==> config.mk <==
export PLATFORM = ihp-sg13g2
export DESIGN_NAME = card_display_bank
export DESIGN_NICKNAME = d
export VERILOG_FILES = /design/src/rtl/card_display_bank.sv
export SDC_FILE = /design/constraint.sdc
export NUM_CORES = 1
export LEC_CHECK = 0
export BUFFER_PORTS_ARGS = -buffer_cell sg13g2_buf_2
export CORE_UTILIZATION = 65
export CTS_BUF_LIST = sg13g2_buf_16
export DETAILED_ROUTE_END_ITERATION = 10
export PLACE_DENSITY = 0.85
export SYNTH_ARGS = -nofsm -noshare
export SYNTH_HDL_FRONTEND = slang
export SYNTH_SLANG_ARGS = --single-unit
export TNS_END_PERCENT = 1
==> constraint.sdc <==
create_clock -name clk -period 3.28 [get_ports clk]
set_input_delay 0.492 -clock clk [delete_from_list [all_inputs] [get_ports clk]]
set_output_delay 0.492 -clock clk [all_outputs]
set_load 0.05 [all_outputs]
==> src/rtl/card_display_bank.sv <==
// card_display_bank: a bank of NUM_CH card-code registers. Each register
// drives one active-low 7-segment digit (gfedcba). A newly loaded valid card
// blinks BLINK_COUNT off/on pairs of BLINK_PERIOD cycles per half-phase,
// then its digit stays lit.
// Optional build macro SEG_SCAN_EN adds a time-multiplexed digit bus
// (scan_seg/scan_sel). Each digit is selected for SCAN_DIV cycles.
module card_display_bank #(
  parameter int NUM_CH       = 6,
  parameter int BLINK_PERIOD = 12500000,
  parameter int BLINK_COUNT  = 3,
  parameter int SCAN_DIV     = 50000
) (
  input  logic                  clk,
  input  logic                  reset,
  input  logic                  clear,
  input  logic [NUM_CH-1:0]     load,
  input  logic [4*NUM_CH-1:0]   card_in,
  output logic [7*NUM_CH-1:0]   seg7_out,
  output logic [NUM_CH-1:0]     busy
`ifdef SEG_SCAN_EN
  ,
  output logic [6:0]            scan_seg,
  output logic [NUM_CH-1:0]     scan_sel
`endif
);

  localparam int PH_W = (BLINK_PERIOD > 1) ? $clog2(BLINK_PERIOD) : 1;
  localparam int PR_W = (BLINK_COUNT > 1) ? $clog2(BLINK_COUNT) : 1;
  localparam logic [PH_W-1:0] PH_LAST = PH_W'(BLINK_PERIOD - 1);
  localparam logic [PR_W-1:0] PR_LAST = PR_W'(BLINK_COUNT - 1);

  typedef enum logic [1:0] {IDLE, BLINK_OFF, BLINK_ON, STEADY} state_e;

  state_e          state_q [NUM_CH];
  logic [3:0]      code_q  [NUM_CH];
  logic [PH_W-1:0] phase_q [NUM_CH];
  logic [PR_W-1:0] pair_q  [NUM_CH];

  // Card code to active-low gfedcba pattern; codes outside 1..13 are blank.
  function automatic logic [6:0] dec7(input logic [3:0] c);
    case (c)
      4'd1:    dec7 = 7'b0001000;
      4'd2:    dec7 = 7'b0100100;
      4'd3:    dec7 = 7'b0110000;
      4'd4:    dec7 = 7'b0011001;
      4'd5:    dec7 = 7'b0010010;
      4'd6:    dec7 = 7'b0000010;
      4'd7:    dec7 = 7'b1111000;
      4'd8:    dec7 = 7'b0000000;
      4'd9:    dec7 = 7'b0010000;
      4'd10:   dec7 = 7'b1000000;
      4'd11:   dec7 = 7'b1100001;
      4'd12:   dec7 = 7'b0011000;
      4'd13:   dec7 = 7'b0001001;
      default: dec7 = 7'b1111111;
    endcase
  endfunction

  // Per-channel load/blink state machine with its phase and pair counters.
  always_ff @(posedge clk) begin
    for (int i = 0; i < NUM_CH; i++) begin
      if (reset || clear) begin
        state_q[i] <= IDLE;
        code_q[i]  <= 4'd0;
        phase_q[i] <= '0;
        pair_q[i]  <= '0;
      end else if (load[i]) begin
        code_q[i]  <= card_in[4*i +: 4];
        phase_q[i] <= '0;
        pair_q[i]  <= '0;
        if (card_in[4*i +: 4] != 4'd0 && card_in[4*i +: 4] <= 4'd13)
          state_q[i] <= (BLINK_COUNT > 0) ? BLINK_OFF : STEADY;
        else
          state_q[i] <= IDLE;
      end else begin
        case (state_q[i])
          BLINK_OFF: begin
            if (phase_q[i] == PH_LAST) begin
              phase_q[i] <= '0;
              state_q[i] <= BLINK_ON;
            end else begin
              phase_q[i] <= phase_q[i] + PH_W'(1);
            end
          end
          BLINK_ON: begin
            if (phase_q[i] == PH_LAST) begin
              phase_q[i] <= '0;
              if (pair_q[i] == PR_LAST) begin
                state_q[i] <= STEADY;
              end else begin
                pair_q[i]  <= pair_q[i] + PR_W'(1);
                state_q[i] <= BLINK_OFF;
              end
            end else begin
              phase_q[i] <= phase_q[i] + PH_W'(1);
            end
          end
          default: ;
        endcase
      end
    end
  end

  // Digits show the card only in BLINK_ON/STEADY; busy marks the blink phases.
  always_comb begin
    seg7_out = '1;
    busy     = '0;
    for (int i = 0; i < NUM_CH; i++) begin
      if (state_q[i] == BLINK_ON || state_q[i] == STEADY)
        seg7_out[7*i +: 7] = dec7(code_q[i]);
      busy[i] = (state_q[i] == BLINK_OFF) || (state_q[i] == BLINK_ON);
    end
  end

`ifdef SEG_SCAN_EN
  localparam int SD_W = (SCAN_DIV > 1) ? $clog2(SCAN_DIV) : 1;
  localparam int IX_W = (NUM_CH > 1) ? $clog2(NUM_CH) : 1;
  localparam logic [SD_W-1:0] SD_LAST = SD_W'(SCAN_DIV - 1);
  localparam logic [IX_W-1:0] IX_LAST = IX_W'(NUM_CH - 1);

  logic [SD_W-1:0] div_q;
  logic [IX_W-1:0] idx_q;

  // Scan divider and digit index; only reset touches them, never clear.
  always_ff @(posedge clk) begin
    if (reset) begin
      div_q <= '0;
      idx_q <= '0;
    end else if (div_q == SD_LAST) begin
      div_q <= '0;
      idx_q <= (idx_q == IX_LAST) ? '0 : idx_q + IX_W'(1);
    end else begin
      div_q <= div_q + SD_W'(1);
    end
  end

  // Route the selected channel's digit onto the shared bus.
  always_comb begin
    scan_seg = 7'b1111111;
    scan_sel = '0;
    for (int i = 0; i < NUM_CH; i++) begin
      if (idx_q == IX_W'(i)) begin
        scan_seg    = seg7_out[7*i +: 7];
        scan_sel[i] = 1'b1;
      end
    end
  end
`endif

endmodule
# --- After elaboration in Yosys (flattened, before gate mapping) ---
# Memories as Yosys holds them, arrays and structs flattened.
# Cells that the tools add are included.
totals:
  word_cells: 493
  reg_bits: 0
  mem_bits_rw: 192
  mem_bits_ro: 672
  n_memories: 10
op_classes:
  bitwise: 78
  muxes: 332
  order_cmp: 6
  n_addsub: 12
  reduce_logical: 25
  n_eq_ne: 30
mem_list:
  columns: ["memory", "depth", "word_bits", "read_ports", "rd_ports_with_merged_regs", "write_ports", "line", "text"]
  rows:
  - ["phase_q", 6, 24, 6, 0, 6, "36", "logic [PH_W-1:0] phase_q [NUM_CH];"]
  - ["(no name shown)", 16, 7, 1, 0, 0, "41", "case (c)"]
  - ["(no name shown)", 16, 7, 1, 0, 0, "41", null]
  - ["(no name shown)", 16, 7, 1, 0, 0, "41", null]
  - ["(no name shown)", 16, 7, 1, 0, 0, "41", null]
  - ["(no name shown)", 16, 7, 1, 0, 0, "41", null]
  - ["+4 memories", null, null, null, null, null, null, null]
op_table:
  columns: ["operator", "n"]
  rows:
  - ["24-bit two-way mux", 30]
  - ["1-bit two-way mux", 248]
  - ["24-bit by 1-bit adder with 24-bit output, second input constant", 6]
  - ["24-bit equality test, second input constant", 6]
  - ["2-bit two-way mux", 42]
  - ["1-bit bitwise OR", 78]
  - ["7-bit two-way mux", 6]
  - ["2-bit equality test, second input constant", 18]
  - ["4-bit <= comparator, second input constant", 6]
  - ["4-bit two-way mux", 6]
  - ["4-bit nonzero test", 6]
  - ["1-bit logical OR", 13]
  - ["2-bit by 1-bit adder with 2-bit output, second input constant", 6]
  - ["2-bit by 1-bit equality test with 1-bit output, second input constant", 6]
  - ["1-bit logical AND", 6]

# --- Longest topological paths before layout ---
# Gate-level depths: netlist (run 1).
logic_depth:
  depth_word: 11
  ltp_mapped: 10

# --- Worst setup path after synthesis (run 1) ---
# Ideal clock, no wire load.
synth_path:
  path_kind: "input to register"
  from: "input reset"
  to: "memory phase_q[4][14] (netlist name)"
  arrival_ps: 1460
  t_required_ps: 3163
  setup_slack_ps: 1703
  path_buffers: 4
  cell_stages: 9
  path_cell_list: "buf_2 -> or3_1 -> buf_1 -> nand2b_1 -> a21o_1 -> buf_8 -> buf_8 -> nor4_1 -> a21o_1"
synth_rtl:
  columns: ["element", "line", "text"]
  rows:
  - ["start: declaration", "14", "input logic reset,"]
  - ["end: declaration", "36", null]

==> results of run 1 <==
## cell families (layout without fill, tap and decap cells)
family                 Yosys count  count (layout)  share of synthesized area
XOR/XNOR                        54              54                    0.03376
flip-flops                     192             192                     0.4052
buffers and inverters          276             331                    0.09347
AO/OA/AOI/OAI                  287             287                     0.1201
AND/OR/NAND/NOR                848             848                     0.3386
other                            1             192                  0.0003126
multiplexers                    11              11                   0.008597
## power by group through the flow
stage	registers, mW	clock network, mW	logic [mW]
2_1_floorplan	3.24	0	0.153
3_3_place_gp	3.26	0	0.185
3_5_place_dp	3.26	0	0.190
4_1_cts	3.24	3.02	0.193
5_1_grt	3.24	3.12	0.225
6_report	3.24	3.00	0.200
## path summary, 6_finish.rpt
| kind | end | cells after the start |
|---|---|---|
| setup / recovery | phase_q[4][13] | 7 |
| hold / removal | phase_q[5][3] | 2 |
| setup reg to reg | phase_q[4][13] | 7 |
| hold reg to reg | phase_q[5][3] | 2 |
## registers in the layout, summed over array words and instances, names as in the netlist
| name | count |
|---|---|
| code_q | 24 |
| state_q | 12 |
| pair_q | 12 |
| phase_q | 144 |
## metal layers
| metal | wire, um | track usage |
|---|---|---|
| Metal5 | 25 | 0 |
| Metal4 | 2931 | 0.007722 |
| Metal3 | 17340 | 0.1578 |
| Metal2 | 23210 | 0.3020 |
## layout by cell type (no fill, tap or decap), drive strengths merged
master,instances
buf,226
dfrbpq,192
tiehi,192
nand2,170
nor2,149
nand3,148
a21oi,115
nand4,113
o21ai,109
inv,105
nor4,48
nor3,39
a22oi,37
nand2b,34
and2,33
xor2,30
nor2b,24
xnor2,24
and4,20
a21o,19
or4,19
nand3b,16
or2,15
and3,13
mux2,11
or3,7
a221oi,7
## stage by stage
stage / total power, mW / worst slack [ns] / std cells
after global placement: 3.442 / 1.203 / 1866
after global routing: 6.578 / 1.169 / 1915
after floorplan: 3.396 / 1.703 / 1860
final: 6.434 / 1.306 / 1915
after detailed placement: 3.448 / 1.143 / 1866
after CTS: 6.448 / 1.351 / 1915
## critical path, cell delays in order, from the launching register on
cell,delay (ns)
dfrbpq_1,0.24
nand4_1,0.39
nor4_1,0.31
a21o_1,0.23
buf_1,0.20
buf_1,0.21
a221oi_1,0.13
or2_1,0.14
## layout make-up
class	count	area (um2)
tie cells	192	1393
fillers	1515	8277
multi-input cells	1200	11630
flip-flops and latches	192	9406
repair buffers	177	1430
inverters	105	577.0
clock buffers	49	2223
==> flow_metrics.py, run 1 <==
metrics = {
    "run_status": {
        "status": "finished, violations left",
        "violations": "max-fanout violations",
    },
    "pwr": {
        "seqPwrFrac": 0.503,
        "swShare": 0.1551,
        "peakVddDrop_mv": 6.132,
        "p_clk_frac": 0.466,
        "combinationalPowerShare": 0.031,
        "switchingPower_uw": 997.7,
        "power.leakage_nw": 669.4,
        "power_density_nw_per_um2": 241.3,
        "intPower_mw": 5.436,
    },
    "worst_hold_path": {
        "min-delay-start": "phase_q[5][3]",
        "hp-class": "flip-flop to flip-flop",
    },
    "critical_path": {
        "cp_max_fo": 8,
        "r2r_start": "phase_q[4][1]",
        "crit_path_start_kind": "flip-flop",
        "endpoint_kind": "flip-flop",
        "critPathLaunch": "phase_q[4][1]",
        "critPathArrivalTime_ns": 2.14,
        "cp.required_ns": 3.45,
        "r2r_slack_ns": 1.31,
        "worstSetupPathType": "flip-flop to flip-flop",
    },
    "detailed_routing": {
        "drc": 0,
        "ant_nets": 0,
        "drt_wl_total_um": 43510,
        "dr_total_vias": 12220,
        "vias_per_cell": 6.383,
        "drtIter0Drc": 837,
        "firstDrtPassIters": 5,
        "wire_per_inst_um": 22.72,
    },
    "clocking": {
        "cts_buffer_depth": 3,
        "cts_resized": 0,
        "cts_buffers": 49,
        "clock_latency_ns": 0.29,
        "cts.hold.buffers_added": 0,
        "cts.sinks": 192,
        "cts_tree": "built",
        "clockRootBuffer": "buf_16",
        "cts_setup_buffers": 0,
        "htree_levels": 5,
        "clk_pin_slew_ns": 0.02,
    },
    "timing": {
        "finalHoldViolCount": 0,
        "fin_skew_ns": 0.005602,
        "rsz0062_at_grt": "false",
        "tightest_slew_ns": 0.5752,
        "fin_crit_ns": 1.974,
        "drv_slew": 0,
        "tns_ns": 0,
        "hold_ws_ns": 0.3110,
        "setup_viol": 0,
        "fmaxAchievable_mhz": 506.6,
        "slew_headroom": 0.7706,
        "drv_fanout": 1,
        "finalCritPeriodShare": 0.6018,
    },
    "cells_and_area": {
        "drive_above_1_share": 0.07728,
        "syn2layout_area_growth_pct": 14.84,
        "antennaDiodeCount": 0,
        "finalCoreUtilization": 0.7631,
        "stdcell_area_um2": 26660,
        "final_nets": 1950,
    },
    "die": {
        "tapCellCount": 0,
        "initial_core_util": 0.6645,
        "core-area_um2": 34940,
        "fp.dieW_um": 224.0,
        "row_count": 49,
        "die-area_um2": 50170,
        "ios": 81,
        "die_y_um": 224.0,
    },
    "synth": {
        "yosys_warnings": 1,
        "ys_top_cells_by_count": "dfrbpq_1 (192), nand2_1 (169), nand3_1 (148)",
        "synth_most_common_cell": "dfrbpq_1",
        "synth_area_leaders": "dfrbpq_1 (41%), nand3_1 (5.8%), nand4_1 (5.3%)",
        "synth_cells": 1669,
        "syn_area_um2": 23220,
        "synth_area_per_cell_um2": 13.91,
        "synthFlopType": "dfrbpq_1",
        "post_synth_num_cell_types": 36,
        "synth-seq-cells": 192,
        "synth_top_area_frac": 0.4052,
        "yosysSeqAreaShare": 0.4052,
        "yosys.area.top_type": "dfrbpq_1",
    },
    "global_route": {
        "grt_antenna_before_repair": 0,
        "grt_start_max_net_pins": 17,
        "grt_pass1_vias": 11470,
        "grt_usage": 0.1126,
        "grt_pass1_wl_um": 70750,
        "overflow": 0,
    },
    "placed_design": {
        "hpwl_um": 31540,
        "portBuffers": 80,
        "gp_congestion": 0.5150,
        "place_area_um2": 24440,
    },
    "run": {
        "cap_violations": 0,
    },
}
Note: power is estimated with default switching activity, not from simulation.
==> run 2: changes to the inputs <==
- ABC_AREA: unset -> 1
- CORE_UTILIZATION: 65 -> 55
- PLACE_DENSITY: 0.85 -> 0.78
- clock period: 3.28 -> 1.7 ns (I/O delays scaled with it)
==> run 2 against run 1 <==
Net effect: the flow finishes with violations (max-fanout violations, negative setup slack); clock power increased by 93%; via count decreased by 14%; sequential cell count unchanged; critical path depth increased by 10; critical path type unchanged; largest cell class is now flip-flops and latches; largest power group unchanged.
==> flow_metrics.py, run 2 <==
metrics = {
    "critical_path": {
        "r2r_start": "phase_q[2][0]",
        "worstSetupPathType": "flip-flop to flip-flop",
        "reg2reg_to": "phase_q[2][22]",
        "max_stage_delay_ns": 0.18,
        "reg2reg_depth": 17,
        "crit_path_top_delay_cell": "dfrbpq_1",
        "critPathLaunch": "phase_q[2][0]",
        "cp_max_fo": 3,
        "crit_path_start_kind": "flip-flop",
        "critPathArrivalTime_ns": 2.09,
        "crit_path_cell_trace": "nand3_1 > nor3_2 > nand2_2 > nor2b_2 > nand2_2 > nor2b_2 > nand2_2 > nor2_2 > nand2_2 > nor3_2 > nand4_1 > buf_2 > nor3_2 > nand3_1 > buf_1 > nand2_1 > nor2_1",
        "endpoint_kind": "flip-flop",
        "cp_common_cell": "nand2_2",
        "endpoint": "phase_q[2][22]",
        "cp.required_ns": 1.88,
        "r2r_slack_ns": -0.22,
    },
    "global_route": {
        "overflow": 0,
        "grt_antenna_before_repair": 0,
        "grt_pass1_wl_um": 59460,
        "grt_start_max_net_pins": 17,
        "grt_pass1_vias": 10100,
        "grt_usage": 0.09560,
    },
    "timing": {
        "fmaxAchievable_mhz": 520.9,
        "rsz0062_at_grt": "true",
        "tightest_slew_ns": 0.3893,
        "drv_fanout": 1,
        "fin_crit_ns": 1.920,
        "hold_ws_ns": 0.1648,
        "setup_viol": 30,
        "worst_slack_ns": -0.2198,
        "drv_slew": 0,
        "tns_ns": -2.106,
        "finalCritPeriodShare": 1.129,
        "finalHoldViolCount": 0,
        "slew_headroom": 0.8448,
        "fin_skew_ns": 0.006841,
    },
    "clocking": {
        "htree_levels": 5,
        "cts_buffer_depth": 3,
        "clk_pin_slew_ns": 0.02,
        "cts_tree": "built",
        "cts.sinks": 192,
        "cts.hold.buffers_added": 0,
        "clockRootBuffer": "buf_16",
        "clock_latency_ns": 0.29,
        "cts_buffers": 49,
    },
    "detailed_routing": {
        "drt-metal2-wl_um": 20780,
        "drt_wl_total_um": 37090,
        "wire_per_inst_um": 19.52,
        "vias_per_cell": 5.520,
        "dr_total_vias": 10490,
        "drtIter0Drc": 685,
        "drc": 0,
        "metal4_length_um": 1565,
        "ant_nets": 0,
        "top_layer": "Metal4",
        "wl_metal3_um": 14740,
        "firstDrtPassIters": 5,
    },
    "cells_and_area": {
        "top_regs": "phase_q x144, code_q x24",
        "antennaDiodeCount": 0,
        "layout_commonest_cell": "inv_1",
        "drive_above_1_share": 0.1142,
        "syn2layout_area_growth_pct": 25.84,
        "regMostFlops": "phase_q",
        "instances_no_fill": 1900,
        "final_nets": 1935,
        "mostFrequentLayoutCells": "inv_1 (263), nand2_1 (216), tiehi (192)",
        "largest_reg_flops": 144,
        "stdcell_area_um2": 25070,
    },
    "placed_design": {
        "gp_congestion": 0.4855,
        "dp_cells": 1827,
        "place_area_um2": 22480,
        "hpwl_um": 27450,
        "portBuffers": 80,
    },
    "pwr": {
        "p_clk_frac": 0.462,
        "swShare": 0.1561,
        "peakVddDrop_mv": 9.191,
        "intPower_mw": 10.57,
        "switchingPower_mw": 1.955,
        "seqPwrFrac": 0.504,
        "power_mw": 12.52,
        "power_density_nw_per_um2": 499.5,
        "combinationalPowerShare": 0.034,
        "power.leakage_nw": 766.2,
    },
    "synth": {
        "synth_area_leaders": "dfrbpq_1 (47%), nand2_1 (8.2%), inv_1 (7.2%)",
        "synthFlopType": "dfrbpq_1",
        "yosys.area.top_type": "dfrbpq_1",
        "yosysSeqAreaShare": 0.4722,
        "synth-seq-cells": 192,
        "synth_most_common_cell": "inv_1",
        "syn_area_um2": 19920,
        "synth_cells": 1491,
        "ys_top_cells_by_count": "inv_1 (265), nand2_1 (224), dfrbpq_1 (192)",
        "synth_area_per_cell_um2": 13.36,
        "synth_top_area_frac": 0.4722,
        "post_synth_num_cell_types": 33,
        "yosys_warnings": 1,
    },
    "die": {
        "fp.dieW_um": 225.3,
        "tapCellCount": 0,
        "core-area_um2": 35120,
        "ios": 81,
        "row_count": 49,
        "die_y_um": 225.3,
        "die-area_um2": 50760,
        "initial_core_util": 0.5672,
    },
    "run_status": {
        "status": "finished, violations left",
        "violations": "max-fanout violations, negative setup slack",
    },
    "worst_hold_path": {
        "hp-class": "input pin to flip-flop",
    },
    "run": {
        "cap_violations": 0,
    },
}
## run 2: power groups by stage
stage                     registers, mW  clock network, mW  logic [mW]
final                              6.31               5.78       0.423
after global routing               6.32               6.03       0.479
after CTS                          6.31               5.83       0.399
after detailed placement           6.35                  0       0.393
after global placement             6.35                  0       0.381
after floorplan                    6.33                  0       0.284
## run 2: routing by layer
metal,global-route usage,up-vias
Metal1,-,5627
Metal2,0.2534,4588
Metal4,0.001894,0
Metal3,0.1397,273
Metal5,0,-
## run 2: repair_timing
| action | in CTS | in global routing |
|---|---|---|
| resized for setup | 6 | 35 |
| setup buffers | 12 | 12 |
| setup endpoints to repair | 18 | 70 |
| pin swaps | 4 | 14 |
| hold endpoints to repair | 0 | 0 |
## run 2: final cells by class
type / count / area (um2)
multi-input cells: 987 / 8827
tie cells: 192 / 1393
fillers: 1657 / 10050
flip-flops and latches: 192 / 9411
clock buffers: 49 / 2223
inverters: 266 / 1457
repair buffers: 214 / 1756
## run 2: worst min-delay path by stage
stage / from / cells after the start / to
4_1_cts: card_in[0] / 3 / code_q[0][0]
2_1_floorplan: pair_q[4][1] / 1 / pair_q[4][1]
5_1_grt: card_in[3] / 3 / code_q[0][3]
3_5_place_dp: pair_q[4][1] / 1 / pair_q[4][1]
6_report: card_in[0] / 3 / code_q[0][0]
3_3_place_gp: pair_q[4][1] / 1 / pair_q[4][1]
## run 2: logic make-up after synthesis
| family | Yosys count | synth area share |
|---|---|---|
| xor gates and xnor gates | 2 | 0.001457 |
| other | 1 | 0.0003643 |
| and+or+nand+nor | 743 | 0.3222 |
| buffers and inverters | 311 | 0.09117 |
| muxes | 1 | 0.0009108 |
| DFF | 192 | 0.4722 |
| AOI/OAI and AO/OA | 241 | 0.1118 |
## run 2: worst max-delay path: cells and delay by family (launching register included)
kind | cells | cell delay, ns
buffers and inverters | 2 | 0.22
AND/OR/NAND/NOR | 15 | 1.38
flip-flops | 1 | 0.18
## run 2: stage by stage
stage / setup slack [ns] / util
5_1_grt: -0.3508 / 0.7138
2_1_floorplan: -0.1477 / -
3_5_place_dp: -0.09277 / 0.6401
6_report: -0.2198 / 0.7138
3_3_place_gp: -0.02617 / 0.6401
4_1_cts: -0.08305 / 0.7065
